<file path="config.mk">
export PLATFORM = ihp-sg13g2
export DESIGN_NAME = ram_capture_ctrl
export DESIGN_NICKNAME = d
export VERILOG_FILES = /design/src/rtl/ram_capture_ctrl_pkg.sv /design/src/rtl/ram_capture_ctrl_oneshot.sv /design/src/rtl/ram_capture_ctrl.sv
export SDC_FILE = /design/constraint.sdc
export NUM_CORES = 1
export LEC_CHECK = 0
export BUFFER_PORTS_ARGS = -buffer_cell sg13g2_buf_2
export CAP_MARGIN = 20
export CORE_AREA = 18 18 165 168
export CTS_CLUSTER_DIAMETER = 40
export DETAILED_ROUTE_END_ITERATION = 6
export DIE_AREA = 0 0 183 186
export PLACE_DENSITY = 0.78
export SKIP_LAST_GASP = 1
export SLEW_MARGIN = 20
export SYNTH_ARGS = -nofsm -noshare
export SYNTH_HDL_FRONTEND = slang
export SYNTH_SLANG_ARGS = --single-unit
</file>
<file path="constraint.sdc">
create_clock -name s_axi_clk -period 1.65 [get_ports s_axi_clk]
set_input_delay 0.2475 -clock s_axi_clk [delete_from_list [all_inputs] [get_ports s_axi_clk]]
set_output_delay 0.2475 -clock s_axi_clk [all_outputs]
set_load 0.01 [all_outputs]
</file>
<file path="src/rtl/ram_capture_ctrl_pkg.sv">
// rtl/ram_capture_ctrl_pkg.sv - shared state encoding for the RAM capture controller
package ram_capture_ctrl_pkg;

    typedef enum logic [1:0] {
        ST_IDLE    = 2'd0,
        ST_ARMED   = 2'd1,
        ST_CAPTURE = 2'd2,
        ST_DONE    = 2'd3
    } cap_state_t;

endpackage

</file>
<file path="src/rtl/ram_capture_ctrl_oneshot.sv">
// rtl/ram_capture_ctrl_oneshot.sv - registered rising-edge detector turning a GPIO level into a 1-cycle pulse
module pos_oneshot (
    input  logic clk,
    input  logic rst_n,
    input  logic level,
    output logic pulse
);

    logic prev;

    always_ff @(posedge clk or negedge rst_n) begin
        if (!rst_n) begin
            prev  <= 1'b0;
            pulse <= 1'b0;
        end else begin
            prev  <= level;
            pulse <= level & ~prev;
        end
    end

endmodule

</file>
<file path="src/rtl/ram_capture_ctrl.sv">
// rtl/ram_capture_ctrl.sv - writes a sample stream into block RAM at sequential addresses
// Optional external trigger stage enabled by defining CAPTURE_TRIG_EN.
module ram_capture_ctrl
    import ram_capture_ctrl_pkg::*;
#(
    parameter int N_ADDR_BITS = 20,
    parameter int MEM_DEPTH   = 1048576,
    parameter int DATA_W      = 16
) (
    input  logic                   s_axi_clk,
    input  logic                   s_axi_reset,
    input  logic                   arm,
    input  logic                   abort,
    input  logic                   write_addr,
    input  logic                   write_stop_addr,
    input  logic [N_ADDR_BITS-1:0] set_ram_addr,
    input  logic [N_ADDR_BITS-1:0] stop_addr,
    input  logic                   loop_capture,
    input  logic                   capture_en,
    input  logic                   sample_valid,
    input  logic [DATA_W-1:0]      sample_data,
`ifdef CAPTURE_TRIG_EN
    input  logic                   trig_in,
`endif
    output logic [N_ADDR_BITS-1:0] ram_addr,
    output logic [DATA_W-1:0]      ram_din,
    output logic                   ram_wen,
    output logic                   capture_done,
    output logic                   busy,
    output logic                   wrapped,
    output logic [N_ADDR_BITS:0]   sample_count
);

    localparam logic [N_ADDR_BITS-1:0] LAST_ADDR = N_ADDR_BITS'(MEM_DEPTH - 1);

    cap_state_t             state;
    logic [N_ADDR_BITS-1:0] start_addr;
    logic [N_ADDR_BITS-1:0] stop_reg;
    logic [N_ADDR_BITS-1:0] wr_ptr;
    logic [N_ADDR_BITS-1:0] eff_start;
    logic                   arm_p, abort_p, waddr_p, wstop_p, trig_p;
    logic                   write_now;

    pos_oneshot u_arm   (.clk(s_axi_clk), .rst_n(s_axi_reset), .level(arm),             .pulse(arm_p));
    pos_oneshot u_abort (.clk(s_axi_clk), .rst_n(s_axi_reset), .level(abort),           .pulse(abort_p));
    pos_oneshot u_waddr (.clk(s_axi_clk), .rst_n(s_axi_reset), .level(write_addr),      .pulse(waddr_p));
    pos_oneshot u_wstop (.clk(s_axi_clk), .rst_n(s_axi_reset), .level(write_stop_addr), .pulse(wstop_p));
`ifdef CAPTURE_TRIG_EN
    pos_oneshot u_trig  (.clk(s_axi_clk), .rst_n(s_axi_reset), .level(trig_in),         .pulse(trig_p));
`else
    assign trig_p = 1'b0;
`endif

    // An address load in the same cycle as arm must be the one the capture starts from.
    assign eff_start = (waddr_p && state != ST_CAPTURE) ? set_ram_addr : start_addr;

    // The trigger cycle itself may carry a sample, so ARMED+trigger counts as a write cycle.
    assign write_now = sample_valid && capture_en && !abort_p &&
                       ((state == ST_CAPTURE) || (state == ST_ARMED && trig_p));

    always_ff @(posedge s_axi_clk or negedge s_axi_reset) begin
        if (!s_axi_reset) begin
            state        <= ST_IDLE;
            start_addr   <= '0;
            stop_reg     <= LAST_ADDR;
            wr_ptr       <= '0;
            capture_done <= 1'b0;
            wrapped      <= 1'b0;
            busy         <= 1'b0;
            sample_count <= '0;
        end else begin
            busy <= (state == ST_ARMED) || (state == ST_CAPTURE);
            if (wstop_p)
                stop_reg <= stop_addr;
            if (waddr_p && state != ST_CAPTURE) begin
                start_addr <= set_ram_addr;
                wr_ptr     <= set_ram_addr;
            end
            if (abort_p) begin
                state <= ST_IDLE;
                if (state == ST_DONE)
                    capture_done <= 1'b1;
            end else begin
                case (state)
                    ST_IDLE, ST_DONE: begin
                        if (state == ST_DONE)
                            capture_done <= 1'b1;
                        if (arm_p) begin
                            wr_ptr       <= eff_start;
                            capture_done <= 1'b0;
                            wrapped      <= 1'b0;
                            sample_count <= '0;
`ifdef CAPTURE_TRIG_EN
                            state        <= ST_ARMED;
`else
                            state        <= ST_CAPTURE;
`endif
                        end
                    end
                    ST_ARMED:   if (trig_p) state <= ST_CAPTURE;
                    default:    ;
                endcase
            end
            if (write_now) begin
                if (sample_count != '1)
                    sample_count <= sample_count + (N_ADDR_BITS+1)'(1);
                if (wr_ptr == stop_reg && !loop_capture) begin
                    state <= ST_DONE;
                end else if (wr_ptr == stop_reg) begin
                    wr_ptr  <= start_addr;
                    wrapped <= 1'b1;
                end else if (wr_ptr == LAST_ADDR) begin
                    wr_ptr <= '0;
                end else begin
                    wr_ptr <= wr_ptr + N_ADDR_BITS'(1);
                end
            end
        end
    end

    always_ff @(posedge s_axi_clk or negedge s_axi_reset) begin
        if (!s_axi_reset) begin
            ram_wen  <= 1'b0;
            ram_addr <= '0;
            ram_din  <= '0;
        end else begin
            ram_wen  <= write_now;
            ram_addr <= wr_ptr;
            if (write_now)
                ram_din <= sample_data;
        end
    end

endmodule

</file>
Word-level counts from Yosys, hierarchy flattened
Index checks and enable logic that the tools add are counted.

Register bits after elaboration: 131. Output and inout port bits: 61.

Reduce and logical (&&, ||, !) cells: 11. Equality and inequality tests: 7. Muxes and demuxes: 29. $add $sub $neg: 2. Bitwise gates (word level): 8.

Operators by type and width (count): $mux 20 (9); $mux 21 (5); $add 21x1->21 const B (1); $ne 21x21->1 const B (1); $add 20x1->20 const B (1); $eq 20x20->1 (1); $eq 20x20->1 const B (1); $mux 1 (10); $mux 2 (5); $logic_and 1x1->1 (5); $and 1x1->1 (4); $eq 2x2->1 const B (2); $not 1->1 (4); $eq 2x1->1 const B (1); $logic_not 1->1 (2); $logic_not 2->1 (1); $ne 2x2->1 const B (1); $reduce_bool 2->1 (1); $reduce_or 2->1 (1); $logic_or 1x1->1 (1).

Depth between registers and ports, before layout
Gate-level depths: netlist of run 1.

Depth after elaboration: 8. Gate-level depth with buffers: 9. Mapped depth without buffers: 7.

Modules after synthesis
A second synthesis of run 1 with hierarchy kept.

Cell total of the unflattened synthesis: 562. Area total of the unflattened synthesis: 11441.5 µm².

By module, submodules not included: ram_capture_ctrl (sequential area each 6025.6 µm², times used 1, area an instance 10998.8 µm², cells each 550); pos_oneshot (sequential area each 98.0 µm², times used 4, area an instance 110.7 µm², cells each 3).

Worst setup path before layout of run 1
OpenSTA, ideal clock, no wires.

Path type: flip-flop to flip-flop. Start point: register sample_count[0]. End point: register sample_count[16]. Data required time: 1.531 ns. Cell stages (with the launch flop): 9. Arrival: 1.161 ns. Period minus slack after synthesis: 1.280 ns. Setup slack: 0.370 ns. Cell sequence: dfrbpq_1 > and4_1 > nand4_1 > buf_2 > nor3_1 > buf_4 > and2_2 > nand3_1 > nor2b_1.

Word-level cells in the longest chain between the ends: 3.

Ends and longest elaborated chain: start, declared (RTL line ram_capture_ctrl.sv:31) `output logic [N_ADDR_BITS:0] sample_count`; start signal, assigned (RTL line ram_capture_ctrl.sv:106) `sample_count <= sample_count + (N_ADDR_BITS+1)'(1);`; $add 21x1->21 or $ne 21x21->1 (tied branches) (RTL line ram_capture_ctrl.sv:106, ram_capture_ctrl.sv:105); $mux 21 (*) (RTL line ram_capture_ctrl.sv:105) `if (sample_count != '1)`; $mux 21 (*) (RTL line ram_capture_ctrl.sv:104) `if (write_now) begin`.

Mark *: on every way between the ends. The rest lies on a longest branch, timed or not. A chain may end at the register's enable or synchronous reset.

Worst setup path in the final report of run 1
Start point: register wr_ptr[8]. End point: register wr_ptr[19].

Word-level cells in the longest chain between the ends: 5.

Ends and longest elaborated chain: start, declared (RTL line ram_capture_ctrl.sv:39) `logic [N_ADDR_BITS-1:0] wr_ptr;`; start signal, assigned (RTL line ram_capture_ctrl.sv:77) `wr_ptr <= set_ram_addr;`; start signal, assigned (RTL line ram_capture_ctrl.sv:89) `wr_ptr <= eff_start;`; start signal, assigned (RTL line ram_capture_ctrl.sv:110) `wr_ptr <= start_addr;`; $add 20x1->20 or $eq 20x20->1 (tied branches) (RTL line ram_capture_ctrl.sv:115, ram_capture_ctrl.sv:112); $mux 20 (RTL line ram_capture_ctrl.sv:112) `end else if (wr_ptr == LAST_ADDR) begin`; $mux 20 (RTL line ram_capture_ctrl.sv:109) `end else if (wr_ptr == stop_reg) begin`; $mux 20 (*) (RTL line ram_capture_ctrl.sv:107) `if (wr_ptr == stop_reg && !loop_capture) begin`; $mux 20 (*) (RTL line ram_capture_ctrl.sv:104).

Marks and branches as above.

==> results of run 1 <==
## Yosys cell counts
library cell / number
sg13g2_a221oi_1: 8
sg13g2_buf_4: 6
sg13g2_inv_1: 14
sg13g2_mux2_1: 49
sg13g2_nand2_2: 1
sg13g2_and4_1: 3
sg13g2_and3_2: 1
sg13g2_nor2b_1: 7
sg13g2_nand3_1: 33
sg13g2_nor2_1: 51
sg13g2_xnor2_1: 8
sg13g2_nor3_1: 15
sg13g2_nor3_2: 2
sg13g2_buf_8: 8
sg13g2_and3_1: 5
sg13g2_buf_1: 19
sg13g2_or4_1: 3
sg13g2_nand2b_1: 1
sg13g2_inv_2: 1
sg13g2_nand3b_1: 3
sg13g2_nand2_1: 60
sg13g2_a21oi_1: 37
sg13g2_buf_2: 8
sg13g2_a22oi_1: 17
sg13g2_dfrbpq_1: 131
sg13g2_or3_1: 1
sg13g2_and2_1: 6
sg13g2_nor4_2: 2
sg13g2_nor4_1: 1
sg13g2_xor2_1: 33
sg13g2_o21ai_1: 36
sg13g2_and2_2: 1
sg13g2_nand4_1: 13
## stage by stage
stage	power, mW	worst slack, ns
final	10.8	0.0979
after global routing	11.2	0.0394
after CTS	10.8	0.0487
after detailed placement	6.74	0.0812
after global placement	6.69	0.135
after floorplan	6.21	0.370
## routing by layer
metal	vias to the layer above	global-route usage, %	routed length (um)
Metal1	2604	-	-
Metal4	4	0.0808	1260
Metal3	206	13.8	9950
Metal2	2508	24.9	13300
Metal5	-	0	18
## kinds of logic (layout without fill, tap and decap cells)
group                  after synthesis  in the layout  share of synthesized area [%]
buffers and inverters               56            290                           5.06
AO/OA/AOI/OAI                       98             98                           8.55
AND/OR/NAND/NOR                    209            209                           16.3
XOR/XNOR                            41             41                           5.28
multiplexers                        49             49                           7.89
flip-flops                         131            131                           57.0
## cell type report
class	count	share of cell area, %
sequential	131	44.6
multi-input combinational	397	29.9
timing repair buffer	223	14.3
clock buffer	49	10.5
inverter	15	0.580
clock inverter	3	0.114
## worst max-delay path: stages, from the launching register on
cell	delay [ns]
sg13g2_dfrbpq_1	0.23
sg13g2_nand3_1	0.30
sg13g2_nor4_2	0.27
sg13g2_nand4_1	0.24
sg13g2_xor2_1	0.15
sg13g2_mux2_1	0.14
sg13g2_a22oi_1	0.08
## what timing repair did
action | 4_1_cts | 5_1_grt
setup buffers | 0 | 1
hold endpoints to repair | 4 | 15
hold buffers | 4 | 15
endpoints found under the setup margin | 0 | 13
gates resized for setup | 0 | 5
## placed cells by master (no fill, tap or decap), drive strengths merged
cell	instances
a21oi	37
a221oi	8
a22oi	17
and2	7
and3	6
and4	3
buf	253
dfrbpq	131
dlygate4sd3	19
inv	18
mux2	49
nand2	61
nand2b	1
nand3	33
nand3b	3
nand4	13
nor2	51
nor2b	7
nor3	17
nor4	3
o21ai	36
or3	1
or4	3
xnor2	8
xor2	33
## path summary, 6_finish.rpt
check	startpoint	end	slack [ns]	cells past startpoint
min in group asynchronous	s_axi_reset	stop_reg[6]	0.13	1
worst max-delay path	wr_ptr[8]	wr_ptr[19]	0.1	6
worst min-delay path	stop_addr[10]	stop_reg[10]	0.02	2
worst max register to register	wr_ptr[8]	wr_ptr[19]	0.1	6
max in group asynchronous	s_axi_reset	stop_reg[11]	0.94	3
worst min register to register	u_arm.prev	u_arm.pulse	0.23	1
## report_power, final
part	internal [mW]	switching, mW
Combinational	0.705	0.651
Clock	2.87	1.18
Sequential	5.07	0.351
==> run summary, run 1 <==
- core area: 0.0216 mm^2
- worst hold margin: 0.0177 ns
- vias per cell: 6.51
- fraction of the core area covered by cells at the end of the flow: 66.6%
- vertical die dimension: 186 um
- violated checks: max-fanout violations
- vias in the first global route: 5299
- library cell with the largest summed area after synthesis: sg13g2_dfrbpq_1
- top cell type's share of synthesized area: 57.0%
- area of all sequential standard cells: 0.00642 mm^2
- nature of the critical path endpoint: flip-flop
- total number of tap cells: 0
- sequential area share after synthesis: 57.0%
- ratio of final minimum period to clock period: 94.1%
- Std-Cell Rows: 39
- detailed-routing iteration count for the pre-antenna-repair pass: 5
- outcome: complete, but fails checks
- initial standard-cell utilization of the core: 52.2%
- total congestion overflow after global routing: 0
- leakage power of the design: 572 nW
- Top-Level Pins: 126
- post-synthesis cell area: 0.0113 mm^2
- total inserted antenna cells: 0
- layout overhead on the synthesized area: 27.7%
- largest fanout on the critical path: 5
- final weighted congestion of routability-driven global placement: 0.500
- Post-DP Area: 0.0125 mm^2
- unrepaired setup endpoints after global routing: false
- max FFs per register: 21
- # Max-Cap Violations: 0
- Worst Clk Skew: 0.00693 ns
- area of the die: 0.0340 mm^2
- clock insertion delay at the later pin of the skew report: 0.36 ns
- maximum number of pins on one net before global-route repair: 17
- Avg Cell Area, Syn: 19.3 um^2
- fill cell total of the finished layout: 970
- multi-input combinational cell area: 0.00430 mm^2
- DP Cell Count: 746
- final routed wirelength across all metal layers: 24.5 mm
- number of nets in the synthesized netlist: 649
- starting DRC count in detailed routing: 346
- slew of the pin with the lowest slew margin: 0.304 ns
- number of vias after detailed routing: 5322
- drt wl/cell: 30.0 um
- Period minus WS final: 1.55 ns
- DRT antenna net count: 0
- Reg with most FFs: sample_count
- layout cell share with drive strength beyond 1: 23.6%
- Synth Warn #: 1
- number of distinct standard cells referenced by the synthesized netlist: 33
- number of buffers inserted during clock tree synthesis: 49
- headroom to the max-slew limit: 87.9%
- final design instance area without fill: 0.0144 mm^2
- clock tree from TritonCTS: built
- Tightest Hold Check Type: input port to flip-flop
- Overall Global Routing Usage: 9.34%
- Critical Path Start Type: flip-flop
- data required time of the critical path: 1.88 ns
- Crit Path Class: flip-flop to flip-flop
- buffer cell driving the clock tree root: sg13g2_buf_8
- clock slew seen by the registers of the worst setup and hold paths: 0.03 ns
- signal arrival time at the worst endpoint: 1.78 ns
- cell types occupying the most area after synthesis: sg13g2_dfrbpq_1, sg13g2_mux2_1, sg13g2_xor2_1, sg13g2_nand2_1, sg13g2_nor2_1
- count of pins over their slew limit: 0
- count of state elements after synthesis: 131
- die width: 183 um
- HPWL after DPL: 17.7 mm
- Fmax achieved: 0.644 GHz
- post-route setup TNS: 0 ns
- Setup violations, final: 0
- antenna violations before repair: 0
- post-synthesis instance total: 584
- number of hold violations in the final report: 0
- Worst IR Drop VDD: 0.0159 V
- wire length of the first global-routing pass: 36.4 mm
- Cell Pwr Density: 753 mW/mm^2
- Port-buffer cells: 125
- non-filler instance count after layout: 818
- clock net sink count: 131
- pins over their fanout limit: 1
- Final #Nets: 882
- post-detailed-route DRC marker count: 0
- # H-tree levels: 5
- clk buf depth: 3
Note: power is estimated with default switching activity, not from simulation.
==> inputs of run 2 (changes only) <==
--- a/config.mk
+++ b/config.mk
@@ -5,7 +5,7 @@
 export SDC_FILE = /design/constraint.sdc
 export NUM_CORES = 1
 export LEC_CHECK = 0
-export BUFFER_PORTS_ARGS = -buffer_cell sg13g2_buf_2
+export BUFFER_PORTS_ARGS = -buffer_cell sg13g2_buf_4
 export CAP_MARGIN = 20
 export CORE_AREA = 18 18 165 168
 export CTS_CLUSTER_DIAMETER = 40
==> run 2 against run 1 <==
Net effect:
- the flow still finishes with violations (max-fanout violations)
- maximum frequency shrank 1.2%
- cell count grew 2.0%
- wire length grew 1.9%
- sequential power shrank 0.9%
- hold slack gained 0.0050 ns
- worst setup slack lost 0.019 ns
- critical path type unchanged
- largest cell class unchanged
- largest power group unchanged
==> run summary, run 2 (synthesized netlist as in run 1, its figures left out) <==
- Top-Level Pins: 126
- clock slew seen by the registers of the worst setup and hold paths: 0.02 ns
- Crit Path Class: flip-flop to flip-flop
- fill cell total of the finished layout: 895
- pins over their fanout limit: 1
- pre-CTS setup slack: 0.128 ns
- final weighted congestion of routability-driven global placement: 0.502
- Post-DP Area: 0.0134 mm^2
- detailed-routing iteration count for the pre-antenna-repair pass: 4
- total number of tap cells: 0
- post-route setup TNS: 0 ns
- Setup violations, final: 0
- number of hold violations in the final report: 0
- violated checks: max-fanout violations
- post-detailed-route DRC marker count: 0
- Worst Clk Skew: 0.0108 ns
- Port-buffer cells: 125
- ratio of final minimum period to clock period: 95.2%
- clk buf depth: 3
- non-filler instance count after layout: 834
- # H-tree levels: 5
- slew of the pin with the lowest slew margin: 0.295 ns
- Critical Path Start Type: flip-flop
- headroom to the max-slew limit: 88.2%
- vertical die dimension: 186 um
- wire length of the first global-routing pass: 37.6 mm
- die width: 183 um
- starting DRC count in detailed routing: 331
- HPWL after DPL: 18.4 mm
- initial standard-cell utilization of the core: 52.2%
- most frequent standard cell in the layout excluding fill and tap cells: sg13g2_dfrbpq_1
- layout overhead on the synthesized area: 35.1%
- core area: 0.0216 mm^2
- maximum number of pins on one net before global-route repair: 17
- outcome: complete, but fails checks
- Fmax achieved: 0.636 GHz
- worst hold margin: 0.0227 ns
- final routed wirelength across all metal layers: 25.0 mm
- area of the die: 0.0340 mm^2
- Reg with most FFs: sample_count
- antenna violations before repair: 0
- nature of the critical path endpoint: flip-flop
- clock insertion delay at the later pin of the skew report: 0.37 ns
- largest fanout on the critical path: 8
- Period minus WS final: 1.57 ns
- number of buffers inserted during clock tree synthesis: 49
- Cell Pwr Density: 726 mW/mm^2
- vias in the first global route: 5373
- buffer cell driving the clock tree root: sg13g2_buf_8
- clock tree from TritonCTS: built
- total congestion overflow after global routing: 0
- total power of the final layout: 11.1 mW
- fraction of the core area covered by cells at the end of the flow: 70.5%
- DP Cell Count: 761
- leakage power of the design: 545 nW
- # Max-Cap Violations: 0
- final design instance area without fill: 0.0152 mm^2
- drt wl/cell: 29.9 um
- commonest non-fill, non-tap cells in the layout: sg13g2_dfrbpq_1, sg13g2_buf_4, sg13g2_buf_1
- max FFs per register: 21
- final worst slack: 0.0787 ns
- number of vias after detailed routing: 5302
- layout cell share with drive strength beyond 1: 22.9%
- Overall Global Routing Usage: 9.77%
- vias per cell: 6.36
- number of buffers added for setup after CTS: 0
- clock net sink count: 131
- signal arrival time at the worst endpoint: 1.80 ns
- total inserted antenna cells: 0
- Tightest Hold Check Type: input port to flip-flop
- Final #Nets: 898
- Std-Cell Rows: 39
- data required time of the critical path: 1.88 ns
- Worst IR Drop VDD: 0.00788 V
- DRT antenna net count: 0
- count of pins over their slew limit: 0
run 2: timing repair:
action | in CTS | in global routing
endpoints found under the hold margin | 4 | 17
gates resized for setup | 0 | 1
hold buffers | 4 | 17
endpoints found under the setup margin | 0 | 3
run 2: cell type report:
cell class              count  area, um^2  area share, %
repair buffers            239        2920           19.2
clock buffers              49        1500           9.88
multi-input cells         397        4280           28.1
inverters                  15        83.5          0.548
flip-flops and latches    131        6420           42.2
clock inverters             3        16.3          0.107
run 2: power by group:
group,switching [mW],internal [mW],total [mW]
Clock,1.17,2.87,4.04
Combinational,0.743,0.901,1.64
Sequential,0.295,5.07,5.37
run 2: layer usage:
layer | wire [um] | vias up | global-route usage, %
Metal1 | - | 2642 | -
Metal2 | 13600 | 2474 | 26.1
Metal3 | 10200 | 184 | 14.2
Metal4 | 1140 | 2 | 0.337
Metal5 | 3 | - | 0
run 2: critical path, cell delays in order, from the launching register on:
cell and delay [ns]:
sg13g2_dfrbpq_1 0.25, sg13g2_xor2_1 0.13, sg13g2_nand4_1 0.18, sg13g2_nor2_1 0.19, sg13g2_and2_1 0.29, sg13g2_buf_8 0.16
sg13g2_mux2_1 0.16, sg13g2_a22oi_1 0.08
run 2: worst paths after layout:
kind / from / slack, ns / endpoint / cells after the start
min: stop_addr[4] / 0.02 / stop_reg[4] / 2
max: wr_ptr[18] / 0.08 / wr_ptr[6] / 7
min in group asynchronous: s_axi_reset / 0.23 / start_addr[19] / 2
max reg2reg: wr_ptr[18] / 0.08 / wr_ptr[6] / 7
min reg2reg: u_abort.prev / 0.23 / u_abort.pulse / 1
max in group asynchronous: s_axi_reset / 1.01 / start_addr[11] / 3
==> inputs of run 3 (changes only) <==
--- a/config.mk
+++ b/config.mk
@@ -8,10 +8,10 @@
 export BUFFER_PORTS_ARGS = -buffer_cell sg13g2_buf_4
 export CAP_MARGIN = 20
 export CORE_AREA = 18 18 165 168
-export CTS_CLUSTER_DIAMETER = 40
 export DETAILED_ROUTE_END_ITERATION = 6
 export DIE_AREA = 0 0 183 186
-export PLACE_DENSITY = 0.78
+export GPL_ROUTABILITY_DRIVEN = 1
+export PLACE_DENSITY = 0.79
 export SKIP_LAST_GASP = 1
 export SLEW_MARGIN = 20
 export SYNTH_ARGS = -nofsm -noshare
==> run 3 against run 2 <==
Net effect:
- the run still ends with max-fanout violations unresolved
- maximum frequency grew 0.70%
- clock skew shrank 0.0056 ns
- worst setup slack gained 0.011 ns
- sequential power grew 0.9%
- largest power group unchanged
- highest routed layer unchanged
==> run summary, run 3 (synthesized netlist as in run 1, its figures left out) <==
- violated checks: max-fanout violations
- area of all sequential standard cells: 0.00642 mm^2
- starting DRC count in detailed routing: 338
- Slowest cell on crit path: sg13g2_or4_1
- cell with the most instances on the worst path: sg13g2_buf_1
- vertical die dimension: 186 um
- final weighted congestion of routability-driven global placement: 0.495
- slew of the pin with the lowest slew margin: 0.304 ns
- total power of the final layout: 11.0 mW
- # Max-Cap Violations: 0
- layout cell share with drive strength beyond 1: 24.1%
- detailed-routing iteration count for the pre-antenna-repair pass: 4
- count of pins over their slew limit: 0
- nature of the critical path endpoint: flip-flop
- vias in the first global route: 5534
- post-detailed-route DRC marker count: 0
- delay contributed by the slowest stage of the critical path: 0.32 ns
- multi-input combinational cell area: 0.00429 mm^2
- Final #Nets: 872
- max FFs per register: 21
- wire length of the first global-routing pass: 38.7 mm
- CP top delay family: simple AND/OR/NAND/NOR gates
- Setup violations, final: 0
- signal arrival time at the worst endpoint: 1.76 ns
- Metal4 demand-to-capacity share in global routing: 0.539%
- largest fanout on the critical path: 8
- DP Cell Count: 749
- vias per cell: 6.40
- Reg with most FFs: sample_count
- final routed wirelength across all metal layers: 24.9 mm
- cells along the critical path: and4_1 > nand4_1 > buf_1 > or4_1 > buf_1 > a221oi_1
- non-filler instance count after layout: 808
- headroom to the max-slew limit: 87.9%
- total congestion overflow after global routing: 0
- worst hold margin: 0.0329 ns
- core area: 0.0216 mm^2
- buffer cell driving the clock tree root: sg13g2_buf_8
- Crit Path Class: flip-flop to flip-flop
- Global Route Metal2 Usage: 26.4%
- Tightest Hold Check Type: input port to flip-flop
- Cell Pwr Density: 738 mW/mm^2
- number of vias after detailed routing: 5173
- number of buffers inserted during clock tree synthesis: 49
- global-route layer with the greatest usage: Metal2
- outcome: complete, but fails checks
- clock insertion delay at the later pin of the skew report: 0.36 ns
- initial standard-cell utilization of the core: 52.2%
- leakage power of the design: 560 nW
- Top-Level Pins: 126
- fill cell total of the finished layout: 927
- Std-Cell Rows: 39
- Port-buffer cells: 125
- Critical Path Start Type: flip-flop
- Worst IR Drop VDD: 0.00689 V
- Period minus WS final: 1.56 ns
- clock net sink count: 131
- commonest non-fill, non-tap cells in the layout: sg13g2_dfrbpq_1, sg13g2_buf_4, sg13g2_buf_1
- fraction of the core area covered by cells at the end of the flow: 68.8%
- drt wl/cell: 30.8 um
- Critical path buffers and inverters: 2
- clock tree from TritonCTS: built
- layout overhead on the synthesized area: 31.7%
- clk buf depth: 3
- number of hold violations in the final report: 0
- Fmax achieved: 0.641 GHz
- global-route Metal3 utilization: 14.4%
- ratio of final minimum period to clock period: 94.6%
- pins over their fanout limit: 1
- clock slew seen by the registers of the worst setup and hold paths: 0.02 ns
- most frequent standard cell in the layout excluding fill and tap cells: sg13g2_dfrbpq_1
- Overall Global Routing Usage: 9.93%
- antenna violations before repair: 0
- DRT antenna net count: 0
- total number of tap cells: 0
- maximum number of pins on one net before global-route repair: 17
- die width: 183 um
- # H-tree levels: 5
- Worst Clk Skew: 0.00519 ns
- HPWL after DPL: 18.6 mm
- area of the die: 0.0340 mm^2
- data required time of the critical path: 1.85 ns
- total inserted antenna cells: 0
run 3: cell types whose count changed in the layout (fill, tap and decap cells not counted):
cell,before,now
sg13g2_nor2_2,0,1
sg13g2_dlygate4sd3_1,21,5
sg13g2_nand2_1,60,59
sg13g2_buf_2,4,10
sg13g2_nand2_2,1,2
sg13g2_buf_8,38,34
sg13g2_buf_1,84,72
sg13g2_nor2_1,51,50
run 3: per-layer routing:
metal   wire, um  vias up
Metal5        33        -
Metal3     10300      175
Metal2     13400     2406
Metal1         -     2588
Metal4      1130        4
run 3: cell type report:
type | instances | area share [%]
clock buffer | 49 | 10.1
clock inverter | 3 | 0.110
inverter | 15 | 0.562
multi-input combinational | 397 | 28.9
sequential | 131 | 43.2
timing repair buffer | 213 | 17.1
run 3: what timing repair did:
| item | 4_1_cts | 5_1_grt |
|---|---|---|
| setup buffers | 0 | 2 |
| endpoints found under the hold margin | 4 | 1 |
| resized for setup | 0 | 5 |
| endpoints found under the setup margin | 0 | 20 |
| hold buffers | 4 | 1 |
run 3: stage by stage:
step | setup WS, ns | area [um^2] | setup TNS [ns]
CTS | 0.0306 | 14800 | 0
finish | 0.0896 | 14800 | 0
detailed placement | 0.0612 | 13200 | 0
floorplan | 0.370 | 11300 | 0
global placement | 0.124 | 13200 | 0
global route | -0.0183 | 14800 | -0.0446
run 3: worst paths after layout:
check	startpoint	to	slack (ns)	cells after the start
setup / recovery	sample_count[3]	sample_count[15]	0.09	6
hold / removal	stop_addr[4]	stop_reg[4]	0.03	2
setup reg to reg	sample_count[3]	sample_count[15]	0.09	6
hold reg to reg	u_abort.prev	u_abort.pulse	0.22	1
max in group asynchronous	s_axi_reset	wr_ptr[12]	1.02	3
min in group asynchronous	s_axi_reset	wr_ptr[1]	0.10	1
run 3: report_power, final:
part | switching (mW) | internal, mW | total, mW
registers | 0.350 | 5.07 | 5.42
clock network | 1.16 | 2.87 | 4.03
logic | 0.656 | 0.847 | 1.50
